### src/rtl/uart_tx_baud.sv
// uart_tx_baud: async-serial transmitter timed by rising edges of a divided baud clock.
// Frames are start, LSB-first data, optional parity, then 1 or 2 stop bits.
module uart_tx_baud #(
    parameter int         DATA_BITS    = 8,
    parameter bit         PARITY_EN    = 1'b0,
    parameter bit         PARITY_ODD   = 1'b0,
    parameter logic [1:0] STOP_BITS    = 2'd1,
    parameter int         BIT_CNT_SIZE = $clog2(DATA_BITS)
) (
    input  logic                 clk,
    input  logic                 reset,
    input  logic                 baud_clk,
    input  logic                 tx_valid,
    input  logic [DATA_BITS-1:0] tx_data,
    output logic                 tx_ready,
    output logic                 tx,
    output logic                 tx_done
);
    typedef enum logic [2:0] {S_IDLE, S_WAIT, S_START, S_DATA, S_PARITY, S_STOP} state_t;
    state_t                  r_state, w_state_nxt;
    logic                    r_baud_q;
    logic [DATA_BITS-1:0]    r_shift, w_shift_nxt;
    logic [BIT_CNT_SIZE-1:0] r_bit_cnt, w_bit_cnt_nxt;
    logic                    r_stop_cnt, w_stop_cnt_nxt;
    logic                    r_par, w_par_nxt;
    logic                    r_tx, w_tx_nxt;
    logic                    r_done, w_done_nxt;
    logic                    w_tick, w_accept, w_bit_last, w_stop_last;
    assign w_tick      = baud_clk & ~r_baud_q;
    assign w_accept    = tx_valid & tx_ready;
    assign w_bit_last  = r_bit_cnt == BIT_CNT_SIZE'(DATA_BITS - 1);
    assign w_stop_last = r_stop_cnt == 1'(STOP_BITS - 2'd1);
    // baud_q resets high so a baud_clk already high at release is not an edge
    always_ff @(posedge clk or posedge reset) begin
        if (reset) begin
            r_state    <= S_IDLE;
            r_baud_q   <= 1'b1;
            r_shift    <= '0;
            r_bit_cnt  <= '0;
            r_stop_cnt <= 1'b0;
            r_par      <= 1'b0;
            r_tx       <= 1'b1;
            r_done     <= 1'b0;
        end else begin
            r_state    <= w_state_nxt;
            r_baud_q   <= baud_clk;
            r_shift    <= w_shift_nxt;
            r_bit_cnt  <= w_bit_cnt_nxt;
            r_stop_cnt <= w_stop_cnt_nxt;
            r_par      <= w_par_nxt;
            r_tx       <= w_tx_nxt;
            r_done     <= w_done_nxt;
        end
    end
    always_comb begin
        w_state_nxt    = r_state;
        w_shift_nxt    = r_shift;
        w_bit_cnt_nxt  = r_bit_cnt;
        w_stop_cnt_nxt = r_stop_cnt;
        w_par_nxt      = r_par;
        w_tx_nxt       = r_tx;
        w_done_nxt     = 1'b0;
        case (r_state)
            S_IDLE: if (w_accept) begin
                w_shift_nxt = tx_data;
                w_par_nxt   = PARITY_ODD ? ~^tx_data : ^tx_data;
                w_state_nxt = S_WAIT;
            end
            S_WAIT: if (w_tick) begin
                w_tx_nxt    = 1'b0;
                w_state_nxt = S_START;
            end
            S_START: if (w_tick) begin
                w_tx_nxt      = r_shift[0];
                w_shift_nxt   = r_shift >> 1;
                w_bit_cnt_nxt = '0;
                w_state_nxt   = S_DATA;
            end
            S_DATA: if (w_tick) begin
                if (!w_bit_last) begin
                    w_tx_nxt      = r_shift[0];
                    w_shift_nxt   = r_shift >> 1;
                    w_bit_cnt_nxt = r_bit_cnt + 1'b1;
                end else if (PARITY_EN) begin
                    w_tx_nxt    = r_par;
                    w_state_nxt = S_PARITY;
                end else begin
                    w_tx_nxt       = 1'b1;
                    w_stop_cnt_nxt = 1'b0;
                    w_state_nxt    = S_STOP;
                end
            end
            S_PARITY: if (w_tick) begin
                w_tx_nxt       = 1'b1;
                w_stop_cnt_nxt = 1'b0;
                w_state_nxt    = S_STOP;
            end
            S_STOP: if (w_tick) begin
                w_stop_cnt_nxt = w_stop_last ? r_stop_cnt : r_stop_cnt + 1'b1;
                w_state_nxt    = w_stop_last ? S_IDLE : S_STOP;
                w_done_nxt     = w_stop_last;
            end
            default: w_state_nxt = S_IDLE;
        endcase
    end
    always_comb begin
        tx_ready = r_state == S_IDLE;
        tx       = r_tx;
        tx_done  = r_done;
    end
endmodule
### config.mk
export PLATFORM = ihp-sg13g2
export DESIGN_NAME = uart_tx_baud
export DESIGN_NICKNAME = d
export VERILOG_FILES = /design/src/rtl/uart_tx_baud.sv
export SDC_FILE = /design/constraint.sdc
export NUM_CORES = 1
export LEC_CHECK = 0
export BUFFER_PORTS_ARGS = -buffer_cell sg13g2_buf_2
export CAP_MARGIN = 25
export CORE_AREA = 20 20 83 86
export CTS_BUF_LIST = sg13g2_buf_4 sg13g2_buf_8
export DETAILED_ROUTE_END_ITERATION = 12
export DIE_AREA = 0 0 103 106
export PLACE_DENSITY_LB_ADDON = 0.1
export SLEW_MARGIN = 0
export SYNTH_ARGS = -nofsm -noshare
export SYNTH_HDL_FRONTEND = slang
export SYNTH_SLANG_ARGS = --single-unit
### constraint.sdc
create_clock -name clk -period 1 [get_ports clk]
set_input_delay 0.05 -clock clk [delete_from_list [all_inputs] [get_ports clk]]
set_output_delay 0.05 -clock clk [all_outputs]
set_load 0.05 [all_outputs]
### ihp-sg13g2_excerpts/config.mk
# Some lines of ihp-sg13g2/config.mk
# The design's config.mk overrides what is set with ?=.
export DONT_USE_CELLS += \
sg13g2_lgcp_1 \
sg13g2_sighold \
sg13g2_slgcp_1 \
sg13g2_dfrbp_2
export CORE_MARGIN ?= 17.5
export PLACE_DENSITY ?= 0.65
export MIN_ROUTING_LAYER    ?= Metal2
export MAX_ROUTING_LAYER    ?= Metal5
### ihp-sg13g2_excerpts/tech.lef
# Some lines of ihp-sg13g2/lef/sg13g2_tech.lef
LAYER Metal1
  TYPE ROUTING ;
  DIRECTION HORIZONTAL ;
  PITCH 0.42 ;
  WIDTH 0.16 ;
END Metal1
LAYER Metal2
  TYPE ROUTING ;
  DIRECTION VERTICAL ;
  PITCH 0.48 ;
  WIDTH 0.20 ;
END Metal2
LAYER Metal3
  TYPE ROUTING ;
  DIRECTION HORIZONTAL ;
  PITCH 0.42 ;
  WIDTH 0.20 ;
END Metal3
LAYER Metal4
  TYPE ROUTING ;
  DIRECTION VERTICAL ;
  PITCH 0.48 ;
  WIDTH 0.20 ;
END Metal4
LAYER Metal5
  TYPE ROUTING ;
  DIRECTION HORIZONTAL ;
  PITCH 0.42 ;
  WIDTH 0.20 ;
END Metal5
# Some lines of ihp-sg13g2/lef/sg13g2_stdcell.lef
SITE CoreSite
  CLASS CORE ;
  SIZE 0.48 BY 3.78 ;
END CoreSite
### ihp-sg13g2_excerpts/setRC.tcl
# Some lines of ihp-sg13g2/setRC.tcl
# kohm/um and pF/um, for estimates until the routed wires are extracted.
set_layer_rc -layer Metal2 -resistance 2.53519E-03 -capacitance 1.69121E-04
set_layer_rc -layer Metal3 -resistance 1.54329E-03 -capacitance 1.82832E-04
set_layer_rc -layer Metal4 -resistance 6.31424E-04 -capacitance 1.66454E-04
set_layer_rc -layer Metal5 -resistance 6.84051E-04 -capacitance 8.57431E-05
set_wire_rc -signal -resistance 2.07259E-03 -capacitance 1.73072E-04
set_wire_rc -clock -resistance 2.48603E-03 -capacitance 1.44812E-04
### ihp-sg13g2_excerpts/cells.lib
/* Parts of the Liberty data used for synthesis and timing (excerpt, values as in the source).
   Cells: for some kinds of gate, the type with the most instances after synthesis of the first run.
   It also covers part of the worst setup path after synthesis of the first run. Delay tables are
   given for some arcs of that path, cut to the rows and columns near its slews and loads. Where
   several tables fit an arc's edges, the slowest sets its delay; tables that set no delay on this
   path are left out. Further tables are examples, with their first few index points only. Other
   cells, attributes and tables are omitted. */
/* ihp-sg13g2/lib/sg13g2_stdcell_typ_1p20V_25C.lib */
library (sg13g2_stdcell_typ_1p20V_25C) {
  delay_model : table_lookup;
  capacitive_load_unit (1,pf);
  leakage_power_unit : "1pW";
  time_unit : "1ns";
  voltage_unit : "1V";
  input_threshold_pct_fall : 50;
  input_threshold_pct_rise : 50;
  nom_temperature : 25;
  nom_voltage : 1.2;
  output_threshold_pct_fall : 50;
  output_threshold_pct_rise : 50;
  slew_lower_threshold_pct_fall : 20;
  slew_lower_threshold_pct_rise : 20;
  slew_upper_threshold_pct_fall : 80;
  slew_upper_threshold_pct_rise : 80;
  operating_conditions (sg13g2_stdcell_typ_1p20V_25C) {
    process : 1;
    temperature : 25;
    voltage : 1.2;
  }
  lu_table_template (TIMING_DELAY_7x7ds1) {
    variable_1 : input_net_transition;
    variable_2 : total_output_net_capacitance;
  }
  power_lut_template (passive_POWER_7x1ds1) {
    variable_1 : input_transition_time;
  }
  cell (sg13g2_dfrbpq_1) {
    area : 48.9888;
    cell_leakage_power : 510.516;
    pin (Q) {
      direction : "output";
      function : "IQ";
      max_capacitance : 0.3;
      timing () {
        related_pin : "CLK";
        timing_sense : non_unate;
        timing_type : rising_edge;
        cell_fall (TIMING_DELAY_7x7ds1) {
          index_1 ("0.0186, 0.0966, 0.174");
          index_2 ("0.0234, 0.039, 0.0648");
          values ( \
            "0.209118, 0.243731, 0.300859", \
            "0.246853, 0.281603, 0.338701", \
            "0.272107, 0.306819, 0.363899" \
          );
        }
      }
    }
    pin (CLK) {
      direction : "input";
      capacitance : 0.00276968;
      internal_power () {
        rise_power (passive_POWER_7x1ds1) {
          index_1 ("0.0186, 0.0966, 0.174");
          values ( \
            "0.0110468, 0.0106605, 0.0106869" \
          );
        }
      }
    }
    pin (D) {
      direction : "input";
      capacitance : 0.00141962;
    }
    pin (RESET_B) {
      direction : "input";
      capacitance : 0.00508666;
    }
    ff (IQ,IQN) {
      clear : "RESET_B'";
      clocked_on : "CLK";
      next_state : "D";
    }
  }
  cell (sg13g2_inv_1) {
    area : 5.4432;
    cell_leakage_power : 63.0032;
    pin (Y) {
      direction : "output";
      function : "!(A)";
      max_capacitance : 0.3;
    }
    pin (A) {
      direction : "input";
      capacitance : 0.00286745;
    }
  }
  cell (sg13g2_mux2_1) {
    area : 18.144;
    cell_leakage_power : 246.339;
    pin (X) {
      direction : "output";
      function : "(!S*A0)+(S*A1)";
      max_capacitance : 0.3;
      timing () {
        related_pin : "S";
        timing_sense : negative_unate;
        timing_type : combinational;
        when : "(A0 * !A1)";
        cell_fall (TIMING_DELAY_7x7ds1) {
          index_1 ("0.0186, 0.0966, 0.174, 0.3294");
          index_2 ("0.001, 0.0234");
          values ( \
            "0.138607, 0.204684", \
            "0.171992, 0.237997", \
            "0.193266, 0.259153", \
            "0.223782, 0.289763" \
          );
        }
      }
    }
    pin (A0) {
      direction : "input";
      capacitance : 0.00278055;
    }
    pin (A1) {
      direction : "input";
      capacitance : 0.00288461;
    }
    pin (S) {
      direction : "input";
      capacitance : 0.00505031;
    }
  }
  cell (sg13g2_nand2_1) {
    area : 7.2576;
    pin (Y) {
      direction : "output";
      function : "!(A*B)";
      max_capacitance : 0.3;
      timing () {
        related_pin : "B";
        timing_sense : negative_unate;
        timing_type : combinational;
        cell_fall (TIMING_DELAY_7x7ds1) {
          index_1 ("0.6408, 1.263");
          index_2 ("0.001, 0.0234, 0.039");
          values ( \
            "0.116725, 0.327295, 0.421046", \
            "0.151386, 0.445147, 0.56843" \
          );
        }
      }
    }
    pin (A) {
      direction : "input";
      capacitance : 0.00288593;
    }
    pin (B) {
      direction : "input";
      capacitance : 0.00297812;
    }
  }
  cell (sg13g2_nand2_2) {
    area : 10.8864;
    pin (Y) {
      direction : "output";
      function : "!(A*B)";
      max_capacitance : 0.6;
      timing () {
        related_pin : "A";
        timing_sense : negative_unate;
        timing_type : combinational;
        cell_rise (TIMING_DELAY_7x7ds1) {
          index_1 ("0.0966, 0.174");
          index_2 ("0.001, 0.0468, 0.078");
          values ( \
            "0.0389719, 0.129352, 0.17423", \
            "0.0479238, 0.162963, 0.213153" \
          );
        }
      }
    }
    pin (A) {
      direction : "input";
      capacitance : 0.00559162;
    }
    pin (B) {
      direction : "input";
      capacitance : 0.00571313;
    }
  }
  cell (sg13g2_nor3_1) {
    area : 9.072;
    pin (Y) {
      direction : "output";
      function : "!(A+B+C)";
      max_capacitance : 0.3;
      timing () {
        related_pin : "A";
        timing_sense : negative_unate;
        timing_type : combinational;
        cell_rise (TIMING_DELAY_7x7ds1) {
          index_1 ("0.0186, 0.0966");
          index_2 ("0.039, 0.0648, 0.108");
          values ( \
            "0.412142, 0.637529, 1.01487", \
            "0.439952, 0.666129, 1.04405" \
          );
        }
      }
    }
    pin (A) {
      direction : "input";
      capacitance : 0.00301098;
    }
    pin (B) {
      direction : "input";
      capacitance : 0.00302226;
    }
    pin (C) {
      direction : "input";
      capacitance : 0.00289876;
    }
  }
  cell (sg13g2_o21ai_1) {
    area : 9.072;
    cell_leakage_power : 126.64;
    pin (Y) {
      direction : "output";
      function : "!((A1+A2)*B1)";
      max_capacitance : 0.3;
    }
    pin (A1) {
      direction : "input";
      capacitance : 0.00337155;
    }
    pin (A2) {
      direction : "input";
      capacitance : 0.0033406;
    }
    pin (B1) {
      direction : "input";
      capacitance : 0.00320963;
    }
  }
}
Word-level counts from Yosys, hierarchy flattened
Index checks and enable logic that the tools add are counted.

RAM bits: 0. Bits in registers: 18. Input port bits: 12. Output and inout bits: 3. Memories kept: 0. Bits in read-only memories: 0. Logic and storage cells: 68. Bits in latches: 0.

Shift-type cells: 0. Mux-type cells: 31. Multiply operators: 0. Bitwise logic cells: 4. Divide/modulo/power cells: 0. Add/subtract/negate cells: 2. Equality and inequality tests: 14. Order comparisons: 0. Reductions and logical operators: 10.

Operators by type and width (number): $mux W3 (11); $mux W8 (4); $pmux W8 S3 (1); $pmux W3 S6 (1); $reduce_and A5 Y1 (3); $ne A2 B2 Y1 const B (7); $mux W1 (11); $eq A3 B3 Y1 const B (3); $reduce_and A7 Y1 (1); $eq A3 B2 Y1 const B (2); $pmux W3 S2 (1); $reduce_bool A3 Y1 (2); $pmux W1 S4 (1); $reduce_and A4 Y1 (1); $reduce_bool A4 Y1 (1); $add A3 B1 Y3 const B (1); $eq A3 B1 Y1 const B (1); $logic_not A3 Y1 (1); $pmux W1 S3 (1); $and A1 B1 Y1 (2); $ne A2 B1 Y1 const B (1); $not A1 Y1 (2); $reduce_bool A2 Y1 (1); $add A1 B1 Y1 const B (1).

Depth between registers and ports, before layout
Gate-level depths: netlist of the first run.

Word-level depth: 4. Mapped depth: 5. Gate-level depth less buffers: 4.

Worst setup path before layout of the first run
No wires, ideal clock.

Path type: register to register. Start point: reg r_state[2]. End point: reg r_shift[6]. Arrival time: 1.256 ns. Clock period less this slack: 1.378 ns. Path buffers: 0. Path slack: -0.378 ns. Cell stages (with the launch flop): 5. Data required time: 0.878 ns. Path through: dfrbpq_1 > nor3_1 > nand2_1 > nand2_2 > mux2_1.

Cells in the longest elaborated chain, start to end: 4. Elaborated cells between the ends (all ways): 11.

Ends and longest elaborated chain: start: declaration (RTL line 20) `state_t r_state, w_state_nxt;`; start signal: assignment (RTL line 45) `r_state <= w_state_nxt;`; $logic_not A3 Y1 *; net tx_ready (RTL line 15) `output logic tx_ready,`; $and A1 B1 Y1 (RTL line 30) `assign w_accept = tx_valid & tx_ready;`; $ne A2 B1 Y1 (no source line); $reduce_and A5 Y1 (no source line); end signal: assignment (RTL line 47) `r_shift <= w_shift_nxt;`; end: declaration (RTL line 22) `logic [DATA_BITS-1:0] r_shift, w_shift_nxt;`.

The timed path passes the listed nets; every way through them passes the cells marked *. A chain may end at the register's enable or synchronous reset.

Worst setup path in the final report of the first run
Start point: reg r_state[1]. End point: reg r_shift[1].

Cells in the longest elaborated chain, start to end: 4. Elaborated cells between the ends (all ways): 11.

Ends and longest elaborated chain (RTL line): $logic_not A3 Y1; $and A1 B1 Y1 (30); $ne A2 B1 Y1 (no source line); $reduce_and A5 Y1 (no source line).

Parallel ways exist; a longest one is shown, timed or not.

Cells and area after synthesis of the first run, for the excerpt's cell types
Instances and area: dfrbpq_1 (number 17, total area 832.8 µm²); mux2_1 (number 13, total area 235.9 µm²); o21ai_1 (number 7, total area 63.5 µm²); inv_1 (number 7, total area 38.1 µm²); nand2_1 (number 5, total area 36.3 µm²); nand2_2 (number 1, total area 10.9 µm²); nor3_1 (number 1, total area 9.1 µm²); types not in the excerpt (15) (number 30, total area 310.2 µm²); total (number 81, total area 1536.7 µm²).

Cell delays on the worst setup path before layout of the first run
No wires, ideal clock.

Path type: register to register. Clock arrival at the launching flip-flop: 0.0000 ns.

Arc by arc: dfrbpq_1 (pins CLK -> Q, edge in and out rise -> fall, input slew 0.0000 ns, output load 0.0250 pF, arc delay 0.2038 ns); nor3_1 (pins A -> Y, edge in and out fall -> rise, input slew 0.0836 ns, output load 0.0562 pF, arc delay 0.5863 ns); nand2_1 (pins B -> Y, edge in and out rise -> fall, input slew 0.7191 ns, output load 0.0055 pF, arc delay 0.1655 ns); nand2_2 (pins A -> Y, edge in and out fall -> rise, input slew 0.1247 ns, output load 0.0392 pF, arc delay 0.1251 ns); mux2_1 (pins S -> X, edge in and out rise -> fall, input slew 0.1042 ns, output load 0.0014 pF, arc delay 0.1754 ns).

Arrival time: 1.2560 ns. Data required time: 0.8781 ns. Path slack: -0.3779 ns.

==> results.yml, run 1 <==
critical_path:
  worst_setup_path_end_kind: "register"
  worst_path_largest_cell_delay_ns: 0.22
  crit_path_cell_trace: "nor2b_1 > nand3_1 > nand2_2 > buf_4 > mux2_1"
  path_max_fanout: 4
  r2r_start: "r_state[1]$_DFFE_PP0P_"
  arrival_time_at_the_worst_endpoint_ns: 0.99
  critPathLaunch: "r_state[1]$_DFFE_PP0P_"
  timing.critical_path.slowest_stage_cell: "dfrbpq_1"
  timing.setup.critical_path_class: "reg2reg"
  setup.worst_path.start_class: "register"
  cp_data_required_time_ns: 1.07
clocking:
  cts_htree_levels: 2
  cts.sinks: 17
  clockBufferDepth: 2
  clk-insertion-delay-late_ns: 0.19
  worst_setup_hold_path_clk_slew_ns: 0.04
  cts_buffers: 5
  cts_tree: "built"
  clock_tree.root_cell: "buf_4"
route:
  detail_route.wl_per_cell_um: 22.30
  route.detailed.drc: 0
  antenna_violating_nets_post_route: 0
  initialDrtViolationCount: 56
  dr_total_vias: 684
  route.detailed.vias_per_inst: 5.797
  drt_wirelength_um: 2631
  drt-pass1-iter-count: 4
timing:
  timing_max_transition_violations_final: 0
  max_clock_freq_mhz: 1085
  final_period_minus_worst_setup_slack_ns: 0.9214
  max_fanout_violation_count: 0
  hold_violations: 0
  slew_headroom: 0.9288
  layout_worst_path_cycle_share: 0.9214
  fin_tns_setup_ns: 0
  final.setup_skew_ns: 0.005276
  max_slew.worst_pin.slew_ns: 0.1786
  setup_violators_final: 0
global_route:
  grt_use_total: 0.03969
  via_count_of_the_first_global_routing_pass: 755
  global_route_wire_length_before_repair_um: 4500
  globalRoute.totalOverflow: 0
  grt_max_degree: 9
  grt_antenna_before_repair: 0
cells_and_area:
  final_cells: 118
  antennaDiodeCount: 0
  area_growth_syn_to_layout_pct: 22.31
  finish.net_count: 129
  drive_gt1_frac: 0.2458
  nFillCells: 238
power:
  total_power_per_unit_cell_area_nw_per_um2: 1350
  pwr-share-clk: 0.139
  vdd_drop_max_uv: 9383
  p_int_mw: 1.895
  switching_share: 0.2531
  leakagePower_nw: 124.1
  net-switching-power_mw: 0.6423
  pwr-share-seq: 0.544
  part_of_the_power_in_combinational_logic: 0.317
logic_synthesis:
  synthesis.area_per_instance_sq_um: 18.97
  synth.top_cells.by_area: "dfrbpq_1 54%, mux2_1 15%, o21ai_1 4.1%"
  synthDistinctLibCells: 22
  yosysTopAreaCell: "dfrbpq_1"
  synth_top_flop_cell: "dfrbpq_1"
  synthDominantCellAreaShare: 0.5419
  post_synthesis_register_bit_count: 17
  most_common_cell_in_the_netlist: "dfrbpq_1"
  synth.cells.most_frequent: "17 x dfrbpq_1, 13 x mux2_1, 7 x inv_1, 7 x o21ai_1"
  yosys_warnings: 1
  mappedNetlistArea_sq_um: 1537
  yosysSeqAreaShare: 0.5419
  netlist_instances: 81
  synthesis.nets: 93
floorplanning:
  number_of_well_taps: 0
  die_w_um: 103
  die_area_sq_um: 10920
  standard_cell_row_count: 16
  die_h_um: 106
  io-pin-count: 15
  initial_core_util: 0.4072
  core_sq_um: 3774
placement:
  hpwlAfterDp_um: 2081
  placed_cells_incl_taps: 107
  io_buffers: 14
  gpl.final_weighted_congestion: 0.4632
run_status:
  status: "finished, final reports clean"
hold_path:
  worst_hold_path_type: "in2reg"
  timing.hold.worst.start: "tx_data[7]"
flow_run:
  drv.max_cap_violation_count: 0
[placed cells by master (no fill, tap or decap), drive strengths merged]
cell and count:
dfrbpq 17, dlygate4sd3 1, nand2b 2, nand3 5, a22oi 2, a221oi 1, nand2 6, a21o 1
nor3 1, nand4 3, and2 1, inv 10, a21oi 4, o21ai 7, and3 2, or3 1
nor2b 1, buf 35, mux2 13, nor4 1, nor2 4
[per-stage QoR]
step / hold slack (ns) / cell area (sq um) / setup WS [ns] / power [mW] / util
finish: 0.04594 / 1880 / 0.07863 / 2.537 / 0.4981
global route: 0.04553 / 1880 / -0.005810 / 2.694 / 0.4981
CTS: 0.03628 / 1854 / 0.02507 / 2.537 / 0.4913
detailed placement: 0.1957 / 1749 / 0.04725 / 2.173 / 0.4635
global placement: 0.1882 / 1749 / 0.08263 / 2.175 / 0.4635
floorplan: 0.1008 / 1546 / -0.07855 / 1.975 / -
[cell families (layout without fill, tap and decap cells)]
group / Yosys count / count (layout) / synth area share
simple gates: 27 / 27 / 0.1629
flops: 17 / 17 / 0.5419
compound gates: 15 / 15 / 0.09677
mux: 13 / 13 / 0.1535
buf+inv: 9 / 46 / 0.04487
[power by group through the flow]
stage / sequential, mW / clock (mW) / combinational (mW)
after floorplan: 1.37 / 0 / 0.602
after detailed placement: 1.39 / 0 / 0.783
after global placement: 1.39 / 0 / 0.784
after CTS: 1.38 / 0.365 / 0.791
after global routing: 1.40 / 0.397 / 0.895
final: 1.38 / 0.353 / 0.804
[layout make-up]
| type | instances | area (sq um) | share of cell area |
|---|---|---|---|
| multi-input cells | 55 | 642.3 | 0.3417 |
| clock buffers | 5 | 72.58 | 0.03861 |
| repair buffers | 31 | 274.0 | 0.1458 |
| flip-flops and latches | 17 | 836.4 | 0.4450 |
| clock inverters | 3 | 16.33 | 0.008687 |
| inverters | 7 | 38.10 | 0.02027 |
[layer usage]
metal / wire length [um] / track usage
Metal5: 0 / 0
Metal3: 1240 / 0.06517
Metal2: 1342 / 0.09839
Metal4: 47 / 0
[worst paths after layout]
kind                            cells after the start                     end  slack (ns)
worst max-delay path                                5  r_shift[1]$_DFFE_PP0P_        0.08
worst min-delay path                                3  r_shift[7]$_DFFE_PP0P_        0.05
worst max register to register                      5  r_shift[1]$_DFFE_PP0P_        0.08
worst min register to register                      1  r_state[1]$_DFFE_PP0P_        0.30
max in group asynchronous                           3  r_state[1]$_DFFE_PP0P_        0.67
min in group asynchronous                           2  r_shift[2]$_DFFE_PP0P_        0.14
[critical path: cells and delay by family, from the launching register on]
kind                   cells  cell delay (ns)
multiplexers               1             0.16
AND/OR/NAND/NOR            3             0.33
flip-flops                 1             0.22
buffers and inverters      1             0.10
[sequential cells by signal, indices dropped and copies added (netlist names)]
name       cells
tx             1
r_shift        8
r_bit_cnt      3
r_state        3
tx_done        1
r_baud_q       1
[what timing repair did]
action	CTS	global route
setup endpoints to repair	0	10
hold buffers	1	0
setup buffers	0	2
gates resized for setup	0	1
endpoints found under the hold margin	1	0
Note: power is estimated with default switching activity, not from simulation.
==> run 2: changes to the inputs <==
==> constraint.sdc (replaced) <==
create_clock -name clk -period 1 [get_ports clk]
set_input_delay 0.05 -clock clk [delete_from_list [all_inputs] [get_ports clk]]
set_output_delay 0.05 -clock clk [all_outputs]
set_load 0.01 [all_outputs]
==> results.yml, run 2 (synthesis results as in run 1) <==
cells_and_area:
  finish.net_count: 128
  largest-register: "r_shift"
  final_instance_area_sq_um: 1880
  largest_register_ff_count: 8
  mostFrequentLayoutCells: "17 x dfrbpq_1, 15 x buf_2, 13 x mux2_1"
  drive_gt1_frac: 0.2222
  nFillCells: 237
  antennaDiodeCount: 0
  register_area_sq_um: 832.8
  area_growth_syn_to_layout_pct: 22.31
  biggestRegsByFlops: "r_shift (8), r_bit_cnt (3), r_state (3)"
  final_core_util: 0.4981
  multiInputGateArea_sq_um: 644.1
  final_cells: 117
  mostFrequentLayoutCell: "dfrbpq_1"
critical_path:
  crit_path_cell_trace: "nor2b_1 > nand3_1 > nand2_2 > mux2_1"
  cp_data_required_time_ns: 1.07
  setup.worst_path.start_class: "register"
  timing.critical_path.slowest_stage_cell: "dfrbpq_1"
  path_max_fanout: 8
  timing.setup.critical_path_class: "reg2reg"
  worst_setup_path_end_kind: "register"
  critPathTopFamily: "simple AND/OR/NAND/NOR gates"
  arrival_time_at_the_worst_endpoint_ns: 1.00
  worst_path_largest_cell_delay_ns: 0.22
  buffers_plus_inverters_on_the_worst_setup_path: 0
floorplanning:
  core_sq_um: 3774
  die_area_sq_um: 10920
  number_of_well_taps: 0
  standard_cell_row_count: 16
  io-pin-count: 15
  die_h_um: 106
  die_w_um: 103
  initial_core_util: 0.4072
route:
  route.detailed.vias_per_inst: 5.761
  drt_wirelength_um: 2766
  route.detailed.drc: 0
  drt-pass1-iter-count: 4
  initialDrtViolationCount: 48
  dr_total_vias: 674
  detail_route.wl_per_cell_um: 23.64
  antenna_violating_nets_post_route: 0
timing:
  max_fanout_violation_count: 0
  hold_violations: 0
  max_clock_freq_mhz: 1072
  final_period_minus_worst_setup_slack_ns: 0.9326
  slew_headroom: 0.9315
  layout_worst_path_cycle_share: 0.9326
  timing_max_transition_violations_final: 0
  max_slew.worst_pin.slew_ns: 0.1716
  fin_tns_setup_ns: 0
  setup_violators_final: 0
  final.setup_skew_ns: 0.005709
global_route:
  global_route.usage.metal2: 0.09931
  global_route_wire_length_before_repair_um: 4615
  grt_use_total: 0.04036
  globalRoute.totalOverflow: 0
  grt_antenna_before_repair: 0
  gr-usage-metal4: 0
  grt_most_used_layer: "Metal2"
  grt.metal3_usage: 0.06682
  grt_max_degree: 9
  via_count_of_the_first_global_routing_pass: 768
flow_run:
  drv.max_cap_violation_count: 0
clocking:
  cts_tree: "built"
  worst_setup_hold_path_clk_slew_ns: 0.04
  cts.sinks: 17
  cts_buffers: 5
  clockBufferDepth: 2
  clk-insertion-delay-late_ns: 0.19
  clock_tree.root_cell: "buf_4"
  cts_htree_levels: 2
placement:
  gpl.final_weighted_congestion: 0.4838
  io_buffers: 14
  placed_cells_incl_taps: 108
  dpl_cell_area_sq_um: 1764
  hpwlAfterDp_um: 2141
power:
  total_power_per_unit_cell_area_nw_per_um2: 1340
  vdd_drop_max_uv: 4993
  leakagePower_nw: 122.9
hold_path:
  worst_hold_path_type: "in2reg"
run_status:
  status: "finished, final reports clean"
-- run 2: changes by cell type in the layout (fill, tap and decap cells not counted) --
cell,previous run,this run
buf_2,18,15
dfrbpq_2,2,0
dlygate4sd2_1,0,1
and2_1,1,0
and2_2,0,1
dlygate4sd3_1,1,0
buf_1,11,12
buf_8,0,1
dfrbpq_1,15,17
-- run 2: where the power goes --
part           internal [mW]  switching, mW
logic                  0.441          0.355
registers               1.28         0.0955
clock network          0.192          0.159
total                   1.91          0.609
-- run 2: worst reg2reg max path, stage by stage, from the launching register on --
cell and delay (ns):
dfrbpq_1 0.22, nor2b_1 0.14, nand3_1 0.12, nand2_2 0.14, mux2_1 0.19
-- run 2: worst paths after layout --
path / from / to / slack [ns] / cells after the start
max: r_state[1]$_DFFE_PP0P_ / r_shift[0]$_DFFE_PP0P_ / 0.07 / 4
min: tx_data[7] / r_shift[7]$_DFFE_PP0P_ / 0.04 / 3
max reg2reg: r_state[1]$_DFFE_PP0P_ / r_shift[0]$_DFFE_PP0P_ / 0.07 / 4
min reg2reg: r_shift[7]$_DFFE_PP0P_ / r_shift[7]$_DFFE_PP0P_ / 0.32 / 2
max in group asynchronous: reset / r_shift[7]$_DFFE_PP0P_ / 0.59 / 3
min in group asynchronous: reset / tx$_DFFE_PP1P_ / 0.20 / 2
-- run 2: stage by stage --
step / total power [mW] / hold slack (ns) / setup WS (ns)
2_1_floorplan: 1.922 / 0.1008 / 0.05472
3_3_place_gp: 2.145 / 0.1944 / 0.07194
3_5_place_dp: 2.156 / 0.1930 / 0.06877
4_1_cts: 2.521 / 0.03432 / 0.01133
5_1_grt: 2.675 / 0.03905 / -0.007203
6_report: 2.518 / 0.04064 / 0.06740
-- run 2: area by class of cell --
cell class                 instances  area share
multi-input combinational         55      0.3427
clock inverter                     3    0.008687
sequential                        17      0.4431
inverter                           7     0.02027
clock buffer                       5     0.03861
timing repair buffer              30      0.1467
-- run 2: timing repair --
item,in CTS,in global routing
gates resized for setup,0,4
setup buffers,0,1
hold buffers,1,0
setup endpoints to repair,0,8
endpoints found under the hold margin,1,0
-- run 2: layer usage --
metal	wire, um	vias to the layer above
Metal1	-	373
Metal3	1303	6
Metal4	40	0
Metal5	0	-
Metal2	1422	295
==> run 3: changes to the inputs <==
- CORE_AREA: 20 20 83 86 -> 30 30 93 96
- DIE_AREA: 0 0 103 106 -> 0 0 123 126
==> results.yml, run 3 (synthesis results as in run 1) <==
run_status:
  status: "finished, final reports clean"
timing:
  final_period_minus_worst_setup_slack_ns: 0.9605
  max_slew.worst_pin.slew_ns: 0.2376
  slew_headroom: 0.9053
  rsz0062_at_grt: "false"
  timing_max_transition_violations_final: 0
  final.setup_skew_ns: 0.004026
  fin_tns_setup_ns: 0
  setup_slack_ns: 0.03949
  layout_worst_path_cycle_share: 0.9605
  setup_violators_final: 0
  hold_violations: 0
  max_clock_freq_mhz: 1041
  holdWs_ns: 0.04583
  max_fanout_violation_count: 0
clocking:
  cts.sinks: 17
  cts_htree_levels: 2
  cts_tree: "built"
  cts_buffers: 5
  clockBufferDepth: 2
  clock_tree.root_cell: "buf_4"
  worst_setup_hold_path_clk_slew_ns: 0.04
  clk-insertion-delay-late_ns: 0.18
critical_path:
  crit-reg2reg-capture: "r_shift[2]$_DFFE_PP0P_"
  path_max_fanout: 8
  setup.worst_path.start_class: "input port"
  arrival_time_at_the_worst_endpoint_ns: 1.03
  cp_data_required_time_ns: 1.07
  setup.reg_to_reg.worst_slack_ns: 0.07
  worst_setup_path_end_kind: "register"
  critPathLaunch: "baud_clk"
  timing.setup.critical_path_class: "in2reg"
  worst_reg2reg_path_depth: 5
  r2r_start: "r_state[1]$_DFFE_PP0P_"
placement:
  hpwlAfterDp_um: 2147
  place_worst_setup_slack_ns: 0.05352
  gpl.final_weighted_congestion: 0.4936
  io_buffers: 14
hold_path:
  timing.hold.worst.start: "tx_data[7]"
  worst_hold_path_type: "in2reg"
  hold_end: "r_shift[7]$_DFFE_PP0P_"
  hold-path-cell-count: 3
cells_and_area:
  mostFrequentLayoutCell: "dfrbpq_1"
  finish.net_count: 126
  antennaDiodeCount: 0
  nFillCells: 249
  drive_gt1_frac: 0.2087
  mostFrequentLayoutCells: "17 x dfrbpq_1, 15 x buf_2, 13 x mux2_1"
  area_growth_syn_to_layout_pct: 20.66
  multiInputGateArea_sq_um: 638.7
  largest-register: "r_shift"
  register_area_sq_um: 832.8
  biggestRegsByFlops: "r_shift (8), r_bit_cnt (3), r_state (3)"
  largest_register_ff_count: 8
floorplanning:
  number_of_well_taps: 0
  core_sq_um: 4010
  die_h_um: 126
  io-pin-count: 15
  die_area_sq_um: 15500
  standard_cell_row_count: 17
  die_w_um: 123
  initial_core_util: 0.3833
route:
  antenna_violating_nets_post_route: 0
  drt-pass1-iter-count: 2
  initialDrtViolationCount: 24
  detail_route.wl_per_cell_um: 24.35
  metal3RoutedLength_um: 1239
  route.detailed.drc: 0
  drt_wirelength_um: 2800
  wl_on_metal2_um: 1490
  dr_total_vias: 669
  route.detailed.vias_per_inst: 5.817
  routed-wl-metal4_um: 70
global_route:
  via_count_of_the_first_global_routing_pass: 717
  global_route_wire_length_before_repair_um: 4557
  grt_max_degree: 9
  grt_antenna_before_repair: 0
  grt_use_total: 0.02732
  globalRoute.totalOverflow: 0
power:
  fin_total_pwr_mw: 2.479
  vdd_drop_max_uv: 7962
  leakagePower_nw: 143.2
  total_power_per_unit_cell_area_nw_per_um2: 1337
flow_run:
  drv.max_cap_violation_count: 0
[run 3: area by class of cell]
| type | instances | area share |
|---|---|---|
| Clock buffer | 5 | 0.03914 |
| Clock inverter | 3 | 0.008806 |
| Inverter | 7 | 0.02055 |
| Multi-Input combinational cell | 55 | 0.3444 |
| Sequential cell | 17 | 0.4491 |
| Timing Repair Buffer | 28 | 0.1380 |
[run 3: per-stage QoR]
stage	cell area [sq um]	utilization	cells
after detailed placement	1720	0.4290	105
after floorplan	1537	-	81
after global placement	1720	0.4290	105
after global routing	1854	0.4624	115
after CTS	1825	0.4552	114
final	1854	0.4624	115
[run 3: report_power, final]
group | total (mW) | switching, mW | internal (mW)
logic | 0.750 | 0.335 | 0.414
clock network | 0.360 | 0.167 | 0.193
registers | 1.37 | 0.0946 | 1.28
[run 3: worst max path at each step]
stage	end	slack, ns	cells past startpoint
2_1_floorplan	r_shift[6]$_DFFE_PP0P_	0.05	4
3_3_place_gp	r_shift[5]$_DFFE_PP0P_	0.07	4
6_report	r_shift[2]$_DFFE_PP0P_	0.04	7
3_5_place_dp	r_shift[2]$_DFFE_PP0P_	0.05	4
5_1_grt	r_shift[2]$_DFFE_PP0P_	0.02	5
4_1_cts	r_shift[2]$_DFFE_PP0P_	0.02	6
[run 3: critical path: stages]
cell and delay [ns]:
dlygate4sd3_1 0.34, buf_2 0.09, and2_1 0.11, nand3_1 0.13, nand2_2 0.06, buf_8 0.09, mux2_1 0.16
[run 3: per-layer routing]
metal / track usage / part of all wire / vias up
Metal4: 0 / 0.025 / 0
Metal5: 0 / 0 / -
Metal1: - / - / 367
Metal2: 0.06483 / 0.53 / 295
Metal3: 0.04660 / 0.44 / 7
[run 3: timing repair]
| action | 4_1_cts | 5_1_grt |
|---|---|---|
| hold buffers | 1 | 0 |
| hold endpoints to repair | 1 | 0 |
| setup buffers | 0 | 1 |
| endpoints found under the setup margin | 0 | 9 |
| resized for setup | 0 | 2 |
